<file path="src/rtl/float_result_buffer.sv">
// float_result_buffer: FIFO of ALU result/flags pairs with a sticky accumulated-exception register.
module float_result_buffer #(
  parameter int DEPTH = 4,
  localparam int CW = $clog2(DEPTH) + 1
) (
  input  logic          clk,
  input  logic          rst,
  input  logic          valid_in,
  output logic          ready_out,
  input  logic [31:0]   result_in,
  input  logic [4:0]    flags_in,
  output logic          valid_out,
  input  logic          ready_in,
  output logic [31:0]   result,
  output logic [4:0]    flags,
  output logic [4:0]    fflags,
  input  logic          fflags_clr,
  output logic [CW-1:0] count
);
  localparam int AW = $clog2(DEPTH);
  logic [36:0] mem [DEPTH];
  logic [AW-1:0] wr_ptr, rd_ptr;
  logic push, pop;
  always_comb begin
    ready_out = count != CW'(DEPTH);
    valid_out = count != '0;
    push = valid_in && ready_out;
    pop = valid_out && ready_in;
    {result, flags} = valid_out ? mem[rd_ptr] : 37'd0;
  end
  always_ff @(posedge clk)
    if (push) mem[wr_ptr] <= {result_in, flags_in};
  always_ff @(posedge clk) begin
    if (rst) begin
      wr_ptr <= '0;
      rd_ptr <= '0;
      count <= '0;
      fflags <= '0;
    end else begin
      wr_ptr <= push ? wr_ptr + 1'b1 : wr_ptr;
      rd_ptr <= pop ? rd_ptr + 1'b1 : rd_ptr;
      count <= (push && !pop) ? count + 1'b1 : (pop && !push) ? count - 1'b1 : count;
      fflags <= ((fflags_clr ? 5'd0 : fflags) | (push ? flags_in : 5'd0));
    end
  end
endmodule

</file>
<file path="config.mk">
export PLATFORM = asap7
export DESIGN_NAME = float_result_buffer
export DESIGN_NICKNAME = d
export VERILOG_FILES = /design/src/rtl/float_result_buffer.sv
export SDC_FILE = /design/constraint.sdc
export NUM_CORES = 1
export LEC_CHECK = 0
export BUFFER_PORTS_ARGS = -buffer_cell BUFx3_ASAP7_75t_R
export CAP_MARGIN = 5
export CORE_MARGIN = 1
export CORE_UTILIZATION = 58
export CORNER = TC
export CTS_CLUSTER_DIAMETER = 40
export DETAILED_ROUTE_END_ITERATION = 7
export PLACE_DENSITY_LB_ADDON = 0.12
export SETUP_SLACK_MARGIN = 50.0
export SYNTH_ARGS = -nofsm -noshare
export SYNTH_HDL_FRONTEND = slang
export SYNTH_SLANG_ARGS = --single-unit
</file>
<file path="constraint.sdc">
# times in ps, capacitances in fF
create_clock -name clk -period 375 [get_ports clk]
set_input_delay 37.5 -clock clk [delete_from_list [all_inputs] [get_ports clk]]
set_output_delay 37.5 -clock clk [all_outputs]
set_load 1 [all_outputs]
</file>
<file path="asap7_excerpts/config.mk">
# Some lines of asap7/config.mk
# A value set with ?= is a default, which the design's own settings replace.
export DONT_USE_CELLS          = *x1p*_ASAP7* *xp*_ASAP7*
export DONT_USE_CELLS          += SDF* ICG*
export MIN_ROUTING_LAYER       ?= M2
export MIN_CLK_ROUTING_LAYER   ?= M4
export MAX_ROUTING_LAYER       ?= M7
</file>
<file path="asap7_excerpts/tech.lef">
# Some lines of asap7/lef/asap7_tech_1x_201209.lef
LAYER M1
  TYPE ROUTING ;
  DIRECTION VERTICAL ;
  PITCH 0.036 ;
  WIDTH 0.018 ;
END M1
LAYER M2
  TYPE ROUTING ;
  DIRECTION HORIZONTAL ;
  WIDTH 0.018 ;
  PITCH 0.045 0.036 ;
END M2
LAYER M3
  TYPE ROUTING ;
  DIRECTION VERTICAL ;
  PITCH 0.036 ;
  WIDTH 0.018 ;
END M3
LAYER M4
  TYPE ROUTING ;
  DIRECTION HORIZONTAL ;
  PITCH 0.048 ;
  WIDTH 0.024 ;
END M4
LAYER M5
  TYPE ROUTING ;
  DIRECTION VERTICAL ;
  PITCH 0.048 ;
  WIDTH 0.024 ;
END M5
LAYER M6
  TYPE ROUTING ;
  DIRECTION HORIZONTAL ;
  PITCH 0.064 ;
  WIDTH 0.032 ;
END M6
LAYER M7
  TYPE ROUTING ;
  DIRECTION VERTICAL ;
  PITCH 0.064 ;
  WIDTH 0.032 ;
  TYPE ROUTING ;
  DIRECTION VERTICAL ;
END M7
# Some lines of asap7/lef/asap7sc7p5t_28_R_1x_220121a.lef
SITE asap7sc7p5t
  CLASS CORE ;
  SIZE 0.054 BY 0.270 ;
END asap7sc7p5t
</file>
<file path="asap7_excerpts/setRC.tcl">
# Some lines of asap7/setRC.tcl
# Resistance in kohm and capacitance in fF, per um of wire. Final timing uses extracted values instead.
set_layer_rc -layer M2 -resistance 4.62311E-02 -capacitance 1.84542E-01
set_layer_rc -layer M3 -resistance 3.63251E-02 -capacitance 1.53955E-01
set_layer_rc -layer M4 -resistance 2.03083E-02 -capacitance 1.89434E-01
set_layer_rc -layer M5 -resistance 1.93005E-02 -capacitance 1.71593E-01
set_layer_rc -layer M6 -resistance 1.18619E-02 -capacitance 1.76146E-01
set_layer_rc -layer M7 -resistance 1.25311E-02 -capacitance 1.47030E-01
set_wire_rc -signal -resistance 3.23151E-02 -capacitance 1.73323E-01
set_wire_rc -clock -resistance 5.13971E-02 -capacitance 1.44549E-01
</file>
<file path="asap7_excerpts/cells.lib">
/* Excerpt of the cell library that the flow read, with its values unchanged. Cells: for some kinds
   of gate, the type with the most instances after synthesis of run 1. It also covers part of the
   worst setup path after layout of run 1. Some of that path's arcs have their delay table, with
   only the index points near the path's slews and loads. Of an arc's conditions, only those that
   set its delay on the path are kept. Further tables are examples, with their first few index
   points only. Units and nominal conditions, the same in each file, are given once. Other cells,
   attributes and tables are omitted. */
/* asap7/lib/NLDM/asap7sc7p5t_AO_RVT_TT_nldm_211120.lib.gz */
library (asap7sc7p5t_AO_RVT_TT_nldm_211120) {
  delay_model : table_lookup;
  capacitive_load_unit (1,ff);
  leakage_power_unit : "1pW";
  time_unit : "1ps";
  voltage_unit : "1V";
  nom_temperature : 25;
  nom_voltage : 0.7;
  operating_conditions (PVT_0P7V_25C) {
    process : 1;
    temperature : 25;
    voltage : 0.7;
  }
  power_lut_template (power_template_7x7_x1) {
    variable_1 : input_transition_time;
    variable_2 : total_output_net_capacitance;
  }
  cell (AO21x1_ASAP7_75t_R) {
    area : 0.08748;
    leakage_power () {
      value : 121.333;
    }
    pin (Y) {
      direction : output;
      function : "(A1 * A2) + (B)";
      internal_power () {
        related_pin : "B";
        when : "(!A1 * !A2)";
        rise_power (power_template_7x7_x1) {
          index_1 ("5, 10, 20");
          index_2 ("0.72, 1.44, 2.88");
          values ( \
            "0.101072, 0.105126, 0.108445", \
            "0.096912, 0.100737, 0.104178", \
            "0.092836, 0.0960597, 0.100402" \
          );
        }
      }
    }
    pin (A1) {
      direction : input;
      capacitance : 0.556025;
    }
    pin (A2) {
      direction : input;
      capacitance : 0.57002;
    }
    pin (B) {
      direction : input;
      capacitance : 0.570737;
    }
  }
}
/* asap7/lib/NLDM/asap7sc7p5t_INVBUF_RVT_TT_nldm_220122.lib.gz */
library (asap7sc7p5t_INVBUF_RVT_TT_nldm_211120) {
  lu_table_template (delay_template_7x7_x1) {
    variable_1 : input_net_transition;
    variable_2 : total_output_net_capacitance;
  }
  cell (BUFx16f_ASAP7_75t_R) {
    area : 0.32076;
    pin (Y) {
      direction : output;
      function : "A";
      timing () {
        related_pin : "A";
        timing_sense : positive_unate;
        timing_type : combinational;
        cell_fall (delay_template_7x7_x1) {
          index_1 ("20, 40, 80");
          index_2 ("11.52, 23.04");
          values ( \
            "26.0495, 29.5001", \
            "32.7554, 36.2602", \
            "42.3284, 46.0828" \
          );
        }
      }
    }
    pin (A) {
      direction : input;
      capacitance : 2.34187;
    }
  }
  cell (BUFx3_ASAP7_75t_R) {
    area : 0.08748;
    pin (Y) {
      direction : output;
      function : "A";
      timing () {
        related_pin : "A";
        timing_sense : positive_unate;
        timing_type : combinational;
        cell_rise (delay_template_7x7_x1) {
          index_1 ("10, 20");
          index_2 ("1.44, 2.88");
          values ( \
            "17.108, 19.5031", \
            "20.3993, 22.7706" \
          );
        }
      }
    }
    pin (A) {
      direction : input;
      capacitance : 0.62959;
    }
  }
  cell (INVx1_ASAP7_75t_R) {
    area : 0.04374;
    leakage_power () {
      value : 51.1588;
    }
    pin (Y) {
      direction : output;
      function : "!A";
    }
    pin (A) {
      direction : input;
      capacitance : 0.619928;
    }
  }
}
/* asap7/lib/NLDM/asap7sc7p5t_OA_RVT_TT_nldm_211120.lib.gz */
library (asap7sc7p5t_OA_RVT_TT_nldm_211120) {
  lu_table_template (delay_template_7x7_x1) {
    variable_1 : input_net_transition;
    variable_2 : total_output_net_capacitance;
  }
  cell (OA211x2_ASAP7_75t_R) {
    area : 0.11664;
    pin (Y) {
      direction : output;
      function : "(A1 * B * C) + (A2 * B * C)";
      timing () {
        related_pin : "B";
        timing_sense : positive_unate;
        timing_type : combinational;
        when : "(A1 * !A2 * C)";
        cell_rise (delay_template_7x7_x1) {
          index_1 ("10, 20");
          index_2 ("1.44, 2.88");
          values ( \
            "28.1596, 32.3016", \
            "30.5514, 34.6914" \
          );
        }
      }
    }
    pin (A1) {
      direction : input;
      capacitance : 0.488092;
    }
    pin (A2) {
      direction : input;
      capacitance : 0.516908;
    }
    pin (B) {
      direction : input;
      capacitance : 0.393812;
    }
    pin (C) {
      direction : input;
      capacitance : 0.404454;
    }
  }
}
/* asap7/lib/NLDM/asap7sc7p5t_SEQ_RVT_TT_nldm_220123.lib */
library (asap7sc7p5t_SEQ_RVT_TT_nldm_220123) {
  lu_table_template (delay_template_7x7) {
    variable_1 : input_net_transition;
    variable_2 : total_output_net_capacitance;
  }
  power_lut_template (passive_power_template_7x1) {
    variable_1 : input_transition_time;
  }
  cell (DFFHQNx1_ASAP7_75t_R) {
    area : 0.2916;
    leakage_power () {
      value : 229.737;
    }
    pin (QN) {
      direction : output;
      function : "IQN";
    }
    pin (CLK) {
      direction : input;
      capacitance : 0.474736;
      internal_power () {
        when : "(!D * !QN)";
        fall_power (passive_power_template_7x1) {
          index_1 ("5, 10");
          values ( \
            "0.573837, 0.570405" \
          );
        }
      }
    }
    pin (D) {
      direction : input;
      capacitance : 0.558822;
    }
    ff (IQN,IQNN) {
      clocked_on : "CLK";
      next_state : "!D";
    }
  }
  cell (DFFHQNx3_ASAP7_75t_R) {
    area : 0.32076;
    pin (QN) {
      direction : output;
      function : "IQN";
      timing () {
        related_pin : "CLK";
        timing_sense : non_unate;
        timing_type : rising_edge;
        cell_fall (delay_template_7x7) {
          index_1 ("5, 10, 20");
          index_2 ("1.44, 2.88, 5.76");
          values ( \
            "65.6319, 70.5697, 78.444", \
            "67.3921, 72.3184, 80.1993", \
            "70.7172, 75.6469, 83.527" \
          );
        }
      }
    }
    pin (CLK) {
      direction : input;
      capacitance : 0.475262;
    }
    pin (D) {
      direction : input;
      capacitance : 0.55868;
    }
    ff (IQN,IQNN) {
      clocked_on : "CLK";
      next_state : "!D";
    }
  }
}
/* asap7/lib/NLDM/asap7sc7p5t_SIMPLE_RVT_TT_nldm_211120.lib.gz */
library (asap7sc7p5t_SIMPLE_RVT_TT_nldm_211120) {
  lu_table_template (delay_template_7x7_x1) {
    variable_1 : input_net_transition;
    variable_2 : total_output_net_capacitance;
  }
  cell (NAND2x1_ASAP7_75t_R) {
    area : 0.08748;
    pin (Y) {
      direction : output;
      function : "(!A) + (!B)";
      timing () {
        related_pin : "B";
        timing_sense : negative_unate;
        timing_type : combinational;
        cell_rise (delay_template_7x7_x1) {
          index_1 ("10, 20");
          index_2 ("0.72, 1.44, 2.88");
          values ( \
            "10.162, 13.1686, 19.0423", \
            "13.3084, 16.7799, 22.6515" \
          );
        }
      }
    }
    pin (A) {
      direction : input;
      capacitance : 0.990183;
    }
    pin (B) {
      direction : input;
      capacitance : 0.990331;
    }
  }
}
</file>
; The excerpt's cells in the synthesized netlist of run 1
[synth_cells_by_type]
columns = cell_type, count, area_um2
row1 = DFFHQNx1, 162, 47.239
row2 = INVx1, 127, 5.555
row3 = AO21x1, 120, 10.498
row4 = OA211x2, 79, 9.215
row5 = NAND2x1, 75, 6.561
row6 = BUFx3, 15, 1.312
row7 = other types (18), 306, 30.516
row8 = all cells, 884, 110.895

; Slew, load and delay along the final worst setup path of run 1
; Extracted parasitics: loads include the wires, and delays are computed at the effective capacitance, not at the whole load.
[layout_launch]
path_kind = reg-to-output
launch_clk_at_ps = 82.9
[layout_arcs]
columns = cell_type, arc, edges, wire_delay_in_ps, input_transition_ps, load_fF, cell_delay_ps
row1 = DFFHQNx3, CLK -> QN, rise -> fall, 0.0, 15.2, 3.73, 76.3
row2 = BUFx12f, A -> Y, fall -> fall, 0.3, 34.3, 20.90, 27.9
row3 = BUFx16f, A -> Y, fall -> fall, 6.8, 30.4, 15.63, 29.8
row4 = NAND2x1, B -> Y, fall -> rise, 3.7, 19.1, 0.55, 12.2
row5 = OA211x2, B -> Y, rise -> rise, 0.0, 16.0, 0.60, 27.1
row6 = OA21x2, A1 -> Y, rise -> rise, 0.0, 11.4, 1.84, 23.9
row7 = BUFx3, A -> Y, rise -> rise, 0.4, 14.9, 1.22, 18.3
[layout_path_end]
arrival_time_ps = 309.7
required_time_ps = 337.5
path_slack_ps = 27.8

==> flow_summary.toml, run 1 <==
[power_and_ir_drop]
intPower_w = 0.00144
p_switching_w = 0.000548
power.share.switching_pct = 27.5
power_frac_clock_pct = 24.4
seqPwrFrac_pct = 46.7
power.density_nw_per_um2 = 15100
p_comb_share_pct = 28.9
vdd_drop_max_mv = 5.42
p_leak_nw = 123
finalPower_w = 0.00199

[finish]
nets = 1077
finalNonFillerCells = 1147
layout_common_cells = "DFFHQNx1, INVx1, AO21x1, NOR2x1, BUFx3"
n_antenna_cell = 0
fin_util_pct = 71.0
drive_above_1_share_pct = 39.1
layout.cells.most_common = "DFFHQNx1"
syn_to_final_growth_pct = 19.1

[sta]
setup_tns_ps = 0
slew_violations = 0
worst_pin_slew_ps = 155
period_minus_slack_ps = 347
hold_viol_final = 0
rsz0062_at_grt = "yes"
finalClockSkew_ps = 6.34
post-route-period-util_pct = 92.6
holdWs_ps = 4.84
max_freq_ghz = 2.88
setup_viol = 0
relSlewSlack_pct = 51.4

[cts]
cts_tree = "built"
clk_pin_slew_ps = 17
cts-buffers-inserted = 17
cts_buffer_depth = 2
cts-root-buf = "BUFx4"
htreeDepth = 4
clock_sinks = 162
clkLatencyLatePin_ps = 84

[floorplan]
die_w_um = 15.8
start_util_pct = 59.7
rows = 50
fp.coreArea_um2 = 186
die-area_um2 = 250
die_y_um = 15.8
ios = 89

[synthesis]
synth_cells = 884
yosysTopAreaCellShare_pct = 42.6
syn_nets = 926
ys.warnings.count = 1
synth_area_leaders = "DFFHQNx1, AO21x1, NOR2x1"
yosys_register_bits = 162
syn_area_um2 = 111
synth.distinct_cells = 24
postSynthAreaPerCell_um2 = 0.125
yosysSeqAreaShare_pct = 42.6
synth_area_leader_cell = "DFFHQNx1"

[hold_path]
min_to = "mem[1][36]$_DFFE_PP_"
worstHoldStart = "result_in[31]"
min_path_cells = 4
hold_class = "primary input to flip-flop"

[setup_path]
cp-start-kind = "flip-flop"
crit_fanout = 12
reg2reg_to = "mem[0][23]$_DFFE_PP_"
ff2ff_setup_slack_ps = 81
cp-end-kind = "primary output"
worstPathArrival_ps = 310
cp_data_required_time_ps = 338
critPathKind = "flip-flop to primary output"
r2r_cells = 4
rr_startpoint = "wr_ptr[1]$_SDFFE_PP0P_"

[outcome]
status = "finished, final reports clean"

[grt]
grt_pass1_vias = 7536
track_usage_pct = 10.8
grt_overflow = 0
grt_start_max_net_pins = 53
grt_pass1_wl_um = 3500

[placement]
dp_hpwl_um = 1200
routabilityCongestion = 0.542
placed_cells = 1017
port_buffers = 88

[detailed_routing]
vias_per_cell = 6.86
ant_nets = 0
post_drt_wl_per_cell_um = 1.92
route.detailed.drc = 0
drtIter0Drc = 229
drt-total-wl_um = 2200
firstDrtPassIters = 6
vias = 7871

[job]
maxCapViolCount = 0
critical path: stages, from the launching register on:
cell and delay [ps]:
DFFHQNx3 76, BUFx12f 28, BUFx16f 30, NAND2x1 12, OA211x2 27, OA21x2 24
BUFx3 18
power by group through the flow:
| stage | Combinational, W | Sequential (W) | Clock, W |
|---|---|---|---|
| global placement | 0.000526 | 0.000938 | 0 |
| detailed placement | 0.000535 | 0.000941 | 0 |
| CTS | 0.000571 | 0.000927 | 0.000488 |
| global route | 0.000606 | 0.000939 | 0.000503 |
| floorplan | 0.000471 | 0.000928 | 0 |
| finish | 0.000575 | 0.000929 | 0.000486 |
cell usage after synthesis:
cell type,number
DFFHQNx1,162
INVx1,127
AO21x1,120
NOR2x1,118
OA211x2,79
NAND2x1,75
OA21x2,39
AND3x1,38
BUFx2,37
AO21x2,30
BUFx3,15
BUFx12f,11
AOI22x1,6
AND2x2,5
BUFx6f,5
XNOR2x2,4
NAND2x2,2
NOR3x1,2
OR2x2,2
OR3x1,2
OR4x1,2
AND5x1,1
AOI21x1,1
NAND3x1,1
cell type report:
cell class | count | area [um2]
Tap cell | 100 | 2.92
Fill cell | 936 | 53.8
Inverter | 127 | 5.55
Sequential cell | 162 | 47.3
Timing Repair Buffer | 200 | 19.3
Multi-Input combinational cell | 527 | 51.3
Clock inverter | 5 | 0.365
Clock buffer | 26 | 5.28
routing by layer:
layer  GRT usage, %  vias up  wire (um)
M6                0        0          0
M1                -     3179          -
M7                0        -          0
M4             2.51       65        221
M2             24.4     4194        819
M3             22.6      433       1100
M5             2.68        0         58
flip-flops by register name (all words and copies together), names as in the netlist, named ones only:
register	count
count	3
mem	148
wr_ptr	2
rd_ptr	2
fflags	5
cell families after synthesis:
| group | after synthesis | synth area share [%] |
|---|---|---|
| compound gates | 275 | 25.0 |
| xor+xnor | 4 | 0.578 |
| buf+inv | 195 | 11.9 |
| flops | 162 | 42.6 |
| simple gates | 248 | 19.9 |
repair_timing:
action                                  CTS  global route
pin swaps                                11             2
hold endpoints to repair                157             0
gates cloned                              9             2
resized for setup                        32             7
hold buffers                             83             0
endpoints found under the setup margin   38            37
setup buffers                             5             0
metrics by stage:
| stage | setup slack (ps) | instance area, um2 |
|---|---|---|
| after floorplan | 136 | 111 |
| after global placement | 92.2 | 115 |
| after detailed placement | 86.1 | 115 |
| after CTS | 34.7 | 131 |
| after global routing | 22.6 | 132 |
| final | 27.8 | 132 |
how the worst max path moves through the flow:
stage	start	endpoint	cells past startpoint
finish	flip-flop	result[1]	6
global route	flip-flop	result[15]	6
CTS	flip-flop	result[14]	6
detailed placement	count[0]$_SDFFE_PP0P_	mem[1][20]$_DFFE_PP_	5
global placement	count[0]$_SDFFE_PP0P_	mem[1][17]$_DFFE_PP_	5
floorplan	flip-flop	result[12]	5
(Power assumes the default switching activity.)
==> inputs of run 2 (changes only) <==
Settings changed: PLACE_DENSITY set to 0.85, PLACE_DENSITY_LB_ADDON 0.12 to unset.
==> flow_summary.toml, run 2 (synthesis gave the netlist of run 1 again) <==
[grt]
grt_pass1_vias = 7284
track_usage_pct = 10.7
grt_pass1_wl_um = 3450
grt_start_max_net_pins = 57
grt_overflow = 0

[finish]
n_fill_cell = 817
design_area_um2 = 133
largest_register_ffs = 148
nets = 1100
fin_util_pct = 71.7
drive_above_1_share_pct = 39.4
n_antenna_cell = 0
layout_common_cells = "DFFHQNx1, INVx1, AO21x1, NOR2x1, BUFx2"
multi_input_area_um2 = 50.6
layout.cells.most_common = "DFFHQNx1"
reg_top3 = "mem x148, fflags x5, count x3"
seqCellArea_um2 = 47.3
syn_to_final_growth_pct = 20.2
regMostFlops = "mem"

[setup_path]
cp-start-kind = "flip-flop"
r2r_cells = 6
cp_data_required_time_ps = 338
critPathKind = "flip-flop to primary output"
worstPathArrival_ps = 309
cp-end-kind = "primary output"
ff2ff_setup_slack_ps = 83
rr_startpoint = "count[0]$_SDFFE_PP0P_"
crit_end = "result[30]"
reg2reg_to = "mem[1][15]$_DFFE_PP_"
crit_fanout = 19

[cts]
cts_tree = "built"
clock_sinks = 162
cts-root-buf = "BUFx4"
clk_pin_slew_ps = 17
cts_buffer_depth = 2
htreeDepth = 4
cts-buffers-inserted = 17
clkLatencyLatePin_ps = 85

[placement]
dp_slack_ps = 87.7
dp_hpwl_um = 1120
port_buffers = 88
routabilityCongestion = 0.526
place_area_um2 = 115

[sta]
hold_viol_final = 0
worst_pin_slew_ps = 150
relSlewSlack_pct = 53.2
post-route-period-util_pct = 92.3
finalClockSkew_ps = 5.26
setup_slack_ps = 28.7
period_minus_slack_ps = 346
rsz0062_at_grt = "yes"
slew_violations = 0
setup_tns_ps = 0
max_freq_ghz = 2.89
setup_viol = 0

[detailed_routing]
wl_m4_um = 264
drt-total-wl_um = 2200
drtIter0Drc = 202
top_layer = "M5"
vias_per_cell = 6.83
route.detailed.drc = 0
firstDrtPassIters = 4
drt-m2-wl_um = 777
post_drt_wl_per_cell_um = 1.88
vias = 8001
wl_m3_um = 1110
ant_nets = 0

[power_and_ir_drop]
p_comb_share_pct = 28.0
vdd_drop_max_mv = 4.56
p_leak_nw = 122
seqPwrFrac_pct = 45.1
p_switching_w = 0.000566
intPower_w = 0.00148
power.density_nw_per_um2 = 15400
finalPower_w = 0.00205
power.share.switching_pct = 27.6
power_frac_clock_pct = 26.9

[floorplan]
rows = 50
die_y_um = 15.8
start_util_pct = 59.7
die_w_um = 15.8
ios = 89
fp.coreArea_um2 = 186
die-area_um2 = 250

[hold_path]
hold_class = "primary input to flip-flop"

[job]
maxCapViolCount = 0

[outcome]
status = "finished, final reports clean"
-- run 2: cell types whose count changed in the layout (fill, tap and decap cells not counted), sizes merged --
| cell | delta |
|---|---|
| BUF | +21 |
| INV | +2 |
| CKINVDC | +1 |
-- run 2: what timing repair did --
action,in CTS,in global routing
gates resized for setup,28,0
setup buffers,3,2
hold buffers,84,26
endpoints found under the setup margin,38,37
gates cloned,7,0
endpoints found under the hold margin,157,26
-- run 2: cell type report --
| cell class | instances | share of cell area (%) |
|---|---|---|
| inverters | 127 | 4.19 |
| clock inverters | 8 | 0.766 |
| multi-input cells | 527 | 38.0 |
| well taps | 100 | 2.19 |
| repair buffers | 223 | 15.1 |
| clock buffers | 24 | 4.30 |
| flip-flops and latches | 162 | 35.5 |
-- run 2: how the worst min path moves through the flow --
| stage | start | end | slack, ps | cells after the start |
|---|---|---|---|---|
| 2_1_floorplan | flags_in[0] | fflags[0]$_SDFF_PP0_ | 44 | 2 |
| 3_3_place_gp | result_in[0] | mem[2][5]$_DFFE_PP_ | 64 | 2 |
| 3_5_place_dp | result_in[0] | mem[3][5]$_DFFE_PP_ | 65 | 2 |
| 4_1_cts | flags_in[3] | mem[1][3]$_DFFE_PP_ | 0.6 | 4 |
| 5_1_grt | result_in[2] | mem[1][7]$_DFFE_PP_ | 0.05 | 4 |
| 6_report | result_in[18] | mem[1][23]$_DFFE_PP_ | 4 | 4 |
-- run 2: worst max-delay path, stage by stage (launching register included) --
cell      delay, ps
DFFHQNx3         76
BUFx12f          28
BUFx6f           30
OA211x2          36
OA21x2           25
BUFx3            18
-- run 2: metrics by stage --
stage | hold WS [ps] | std cells
after floorplan | 44.5 | 884
after global placement | 64.4 | 1017
after detailed placement | 64.7 | 1017
after CTS | 0.589 | 1143
after global routing | 0.0514 | 1171
final | 4.07 | 1171
-- run 2: routing by layer --
layer | track usage [%] | up-vias
M2 | 23.9 | 4236
M3 | 22.3 | 478
M5 | 2.46 | 0
M6 | 0 | 0
M1 | - | 3225
M4 | 3.39 | 62
M7 | 0 | -
-- run 2: power by group through the flow --
stage	clock, W	sequential, W	combinational [W]
2_1_floorplan	0	0.000928	0.000471
6_report	0.000552	0.000924	0.000574
3_5_place_dp	0	0.000940	0.000532
4_1_cts	0.000553	0.000924	0.000565
5_1_grt	0.000569	0.000934	0.000604
3_3_place_gp	0	0.000938	0.000526
==> inputs of run 3 (changes only) <==
Settings changed: ABC_AREA set to 1.
==> flow_summary.toml, run 3 <==
[sta]
relSlewSlack_pct = 46.7
setup_viol = 0
post-route-period-util_pct = 92.3
period_minus_slack_ps = 346
hold_viol_final = 0
max_freq_ghz = 2.89
rsz0062_at_grt = "yes"
setup_tns_ps = 0
worst_pin_slew_ps = 171
finalClockSkew_ps = 5.11
slew_violations = 0
holdWs_ps = 5.05

[finish]
n_antenna_cell = 0
reg_top3 = "mem x148, fflags x5, count x3"
layout_common_cells = "AO21x1, DFFHQNx1, OAI21x1, BUFx3"
syn_to_final_growth_pct = 20.3
layout.cells.most_common = "AO21x1"
nets = 1024
largest_register_ffs = 148
drive_above_1_share_pct = 26.3
finalNonFillerCells = 1095
regMostFlops = "mem"

[synthesis]
synth_area_leaders = "DFFHQNx1, AO21x1, OAI21x1"
syn_nets = 863
synth_cells = 821
syn_area_um2 = 110
yosys_register_bits = 162
yosysSeqAreaShare_pct = 43.1
postSynthAreaPerCell_um2 = 0.133
synthFlopType = "DFFHQNx1"
yosysTopAreaCellShare_pct = 43.1
ys.warnings.count = 1
yosysMostFrequentCell = "AO21x1"
synth_commonest_cells = "AO21x1, DFFHQNx1, OAI21x1, NAND2x1, INVx1"
synth_area_leader_cell = "DFFHQNx1"
synthArstFlopShare_pct = 0
synth.distinct_cells = 26

[detailed_routing]
ant_nets = 0
post_drt_wl_per_cell_um = 1.98
vias = 7971
drtIter0Drc = 161
vias_per_cell = 7.28
drt-total-wl_um = 2170
route.detailed.drc = 0
firstDrtPassIters = 4

[grt]
grt_pass1_vias = 7409
grt_start_max_net_pins = 75
grt_pass1_wl_um = 3490
grt_overflow = 0
track_usage_pct = 10.9

[cts]
cts-root-buf = "BUFx4"
cts_buffer_depth = 2
clk_pin_slew_ps = 16
clock_sinks = 162
cts-buffers-inserted = 17
clkLatencyLatePin_ps = 84
htreeDepth = 4
cts_tree = "built"

[placement]
dp_hpwl_um = 1210
port_buffers = 88
routabilityCongestion = 0.535
placed_cells = 959

[power_and_ir_drop]
finalPower_w = 0.00190
power.density_nw_per_um2 = 14400
vdd_drop_max_mv = 4.59
p_leak_nw = 118

[setup_path]
critical-path-slowest-cell = "DFFHQNx1"
critPathMaxStageDelay_ps = 63
rr_startpoint = "count[1]$_SDFFE_PP0P_"
crit_start = "count[1]$_SDFFE_PP0P_"
crit_fanout = 74
cp-start-kind = "flip-flop"
worstPathArrival_ps = 418
worstPathCellList = "BUFx3, AND2x4, AOI21x1, NAND2x2, NOR2x1, BUFx12f, NAND2x1, OAI21x1"
critPathKind = "flip-flop to flip-flop"
cp-end-kind = "flip-flop"
cp_data_required_time_ps = 447

[job]
maxCapViolCount = 0

[floorplan]
die_y_um = 15.7
die-area_um2 = 248
rows = 50
fp.coreArea_um2 = 185
die_w_um = 15.7
start_util_pct = 59.2
ios = 89

[hold_path]
hold_class = "primary input to flip-flop"
worstHoldStart = "fflags_clr"

[outcome]
status = "finished, final reports clean"
-- run 3: changes by cell type after synthesis, moves of 6 or more --
cell,before,now
NAND2x1,75,82
NOR2x1,118,10
OA211x2,79,0
AND3x1,38,3
OA21x2,39,3
OAI21x1,0,153
AOI21x1,1,41
AO21x2,30,0
INVx1,127,54
AO21x1,120,222
AOI22x1,6,0
BUFx12f,11,3
-- run 3: worst paths after layout --
| check | to | slack [ps] | cells past startpoint |
|---|---|---|---|
| worst max-delay path | mem[1][20]$_DFFE_PP_ | 29 | 8 |
| worst min-delay path | fflags[3]$_SDFF_PP0_ | 5 | 4 |
| worst max register to register | mem[1][20]$_DFFE_PP_ | 29 | 8 |
| worst min register to register | mem[0][28]$_DFFE_PP_ | 51 | 1 |
-- run 3: stage by stage --
stage / cell area (um2) / utilization [%] / setup WS (ps)
CTS: 131 / 71.0 / 44.7
global route: 132 / 71.2 / 30.2
global placement: 116 / 62.5 / 62.6
finish: 132 / 71.2 / 29.0
floorplan: 110 / - / 99.5
detailed placement: 116 / 62.5 / 56.8
-- run 3: layout make-up --
cell class                 instances  area [um2]
multi-input combinational        536        53.5
fill                             917        53.4
sequential                       162        47.3
timing repair buffer             208        19.5
clock buffer                      28        5.55
tap                              100        2.92
inverter                          56        2.60
clock inverter                     4       0.292
timing repair inverter             1      0.0875
-- run 3: timing repair --
item	CTS	global route
pin swaps	1	1
setup buffers	10	3
hold buffers	80	0
cloned	11	0
endpoints found under the hold margin	158	0
endpoints found under the setup margin	38	101
resized for setup	43	4
-- run 3: per-layer routing --
metal / GRT usage, % / routed length (um) / share of wire, % / vias to the layer above
M7: 0 / 0 / 0 / -
M6: 0 / 2 / 0.092 / 0
M5: 2.72 / 55 / 2.5 / 2
M4: 2.87 / 258 / 12 / 69
M3: 23.2 / 1110 / 51 / 507
M2: 24.2 / 743 / 34 / 4283
M1: - / - / - / 3110
-- run 3: cell families after synthesis --
logic type / share of synthesized area [%]
AO/OA/AOI/OAI: 39.2
flip-flops: 43.1
buffers and inverters: 8.05
AND/OR/NAND/NOR: 9.31
XOR/XNOR: 0.293
-- run 3: report_power, final --
part           internal [W]  total, W  switching (W)
clock network      0.000307  0.000497       0.000190
registers          0.000755  0.000841      0.0000861
logic              0.000285  0.000560       0.000275
total               0.00135   0.00190       0.000552
-- run 3: critical path, delay by kind of cell, from the launching register on --
kind,cells,cell delay [ps]
buffers and inverters,2,60
AOI/OAI and AO/OA,2,47
DFF,1,63
and+or+nand+nor,4,112
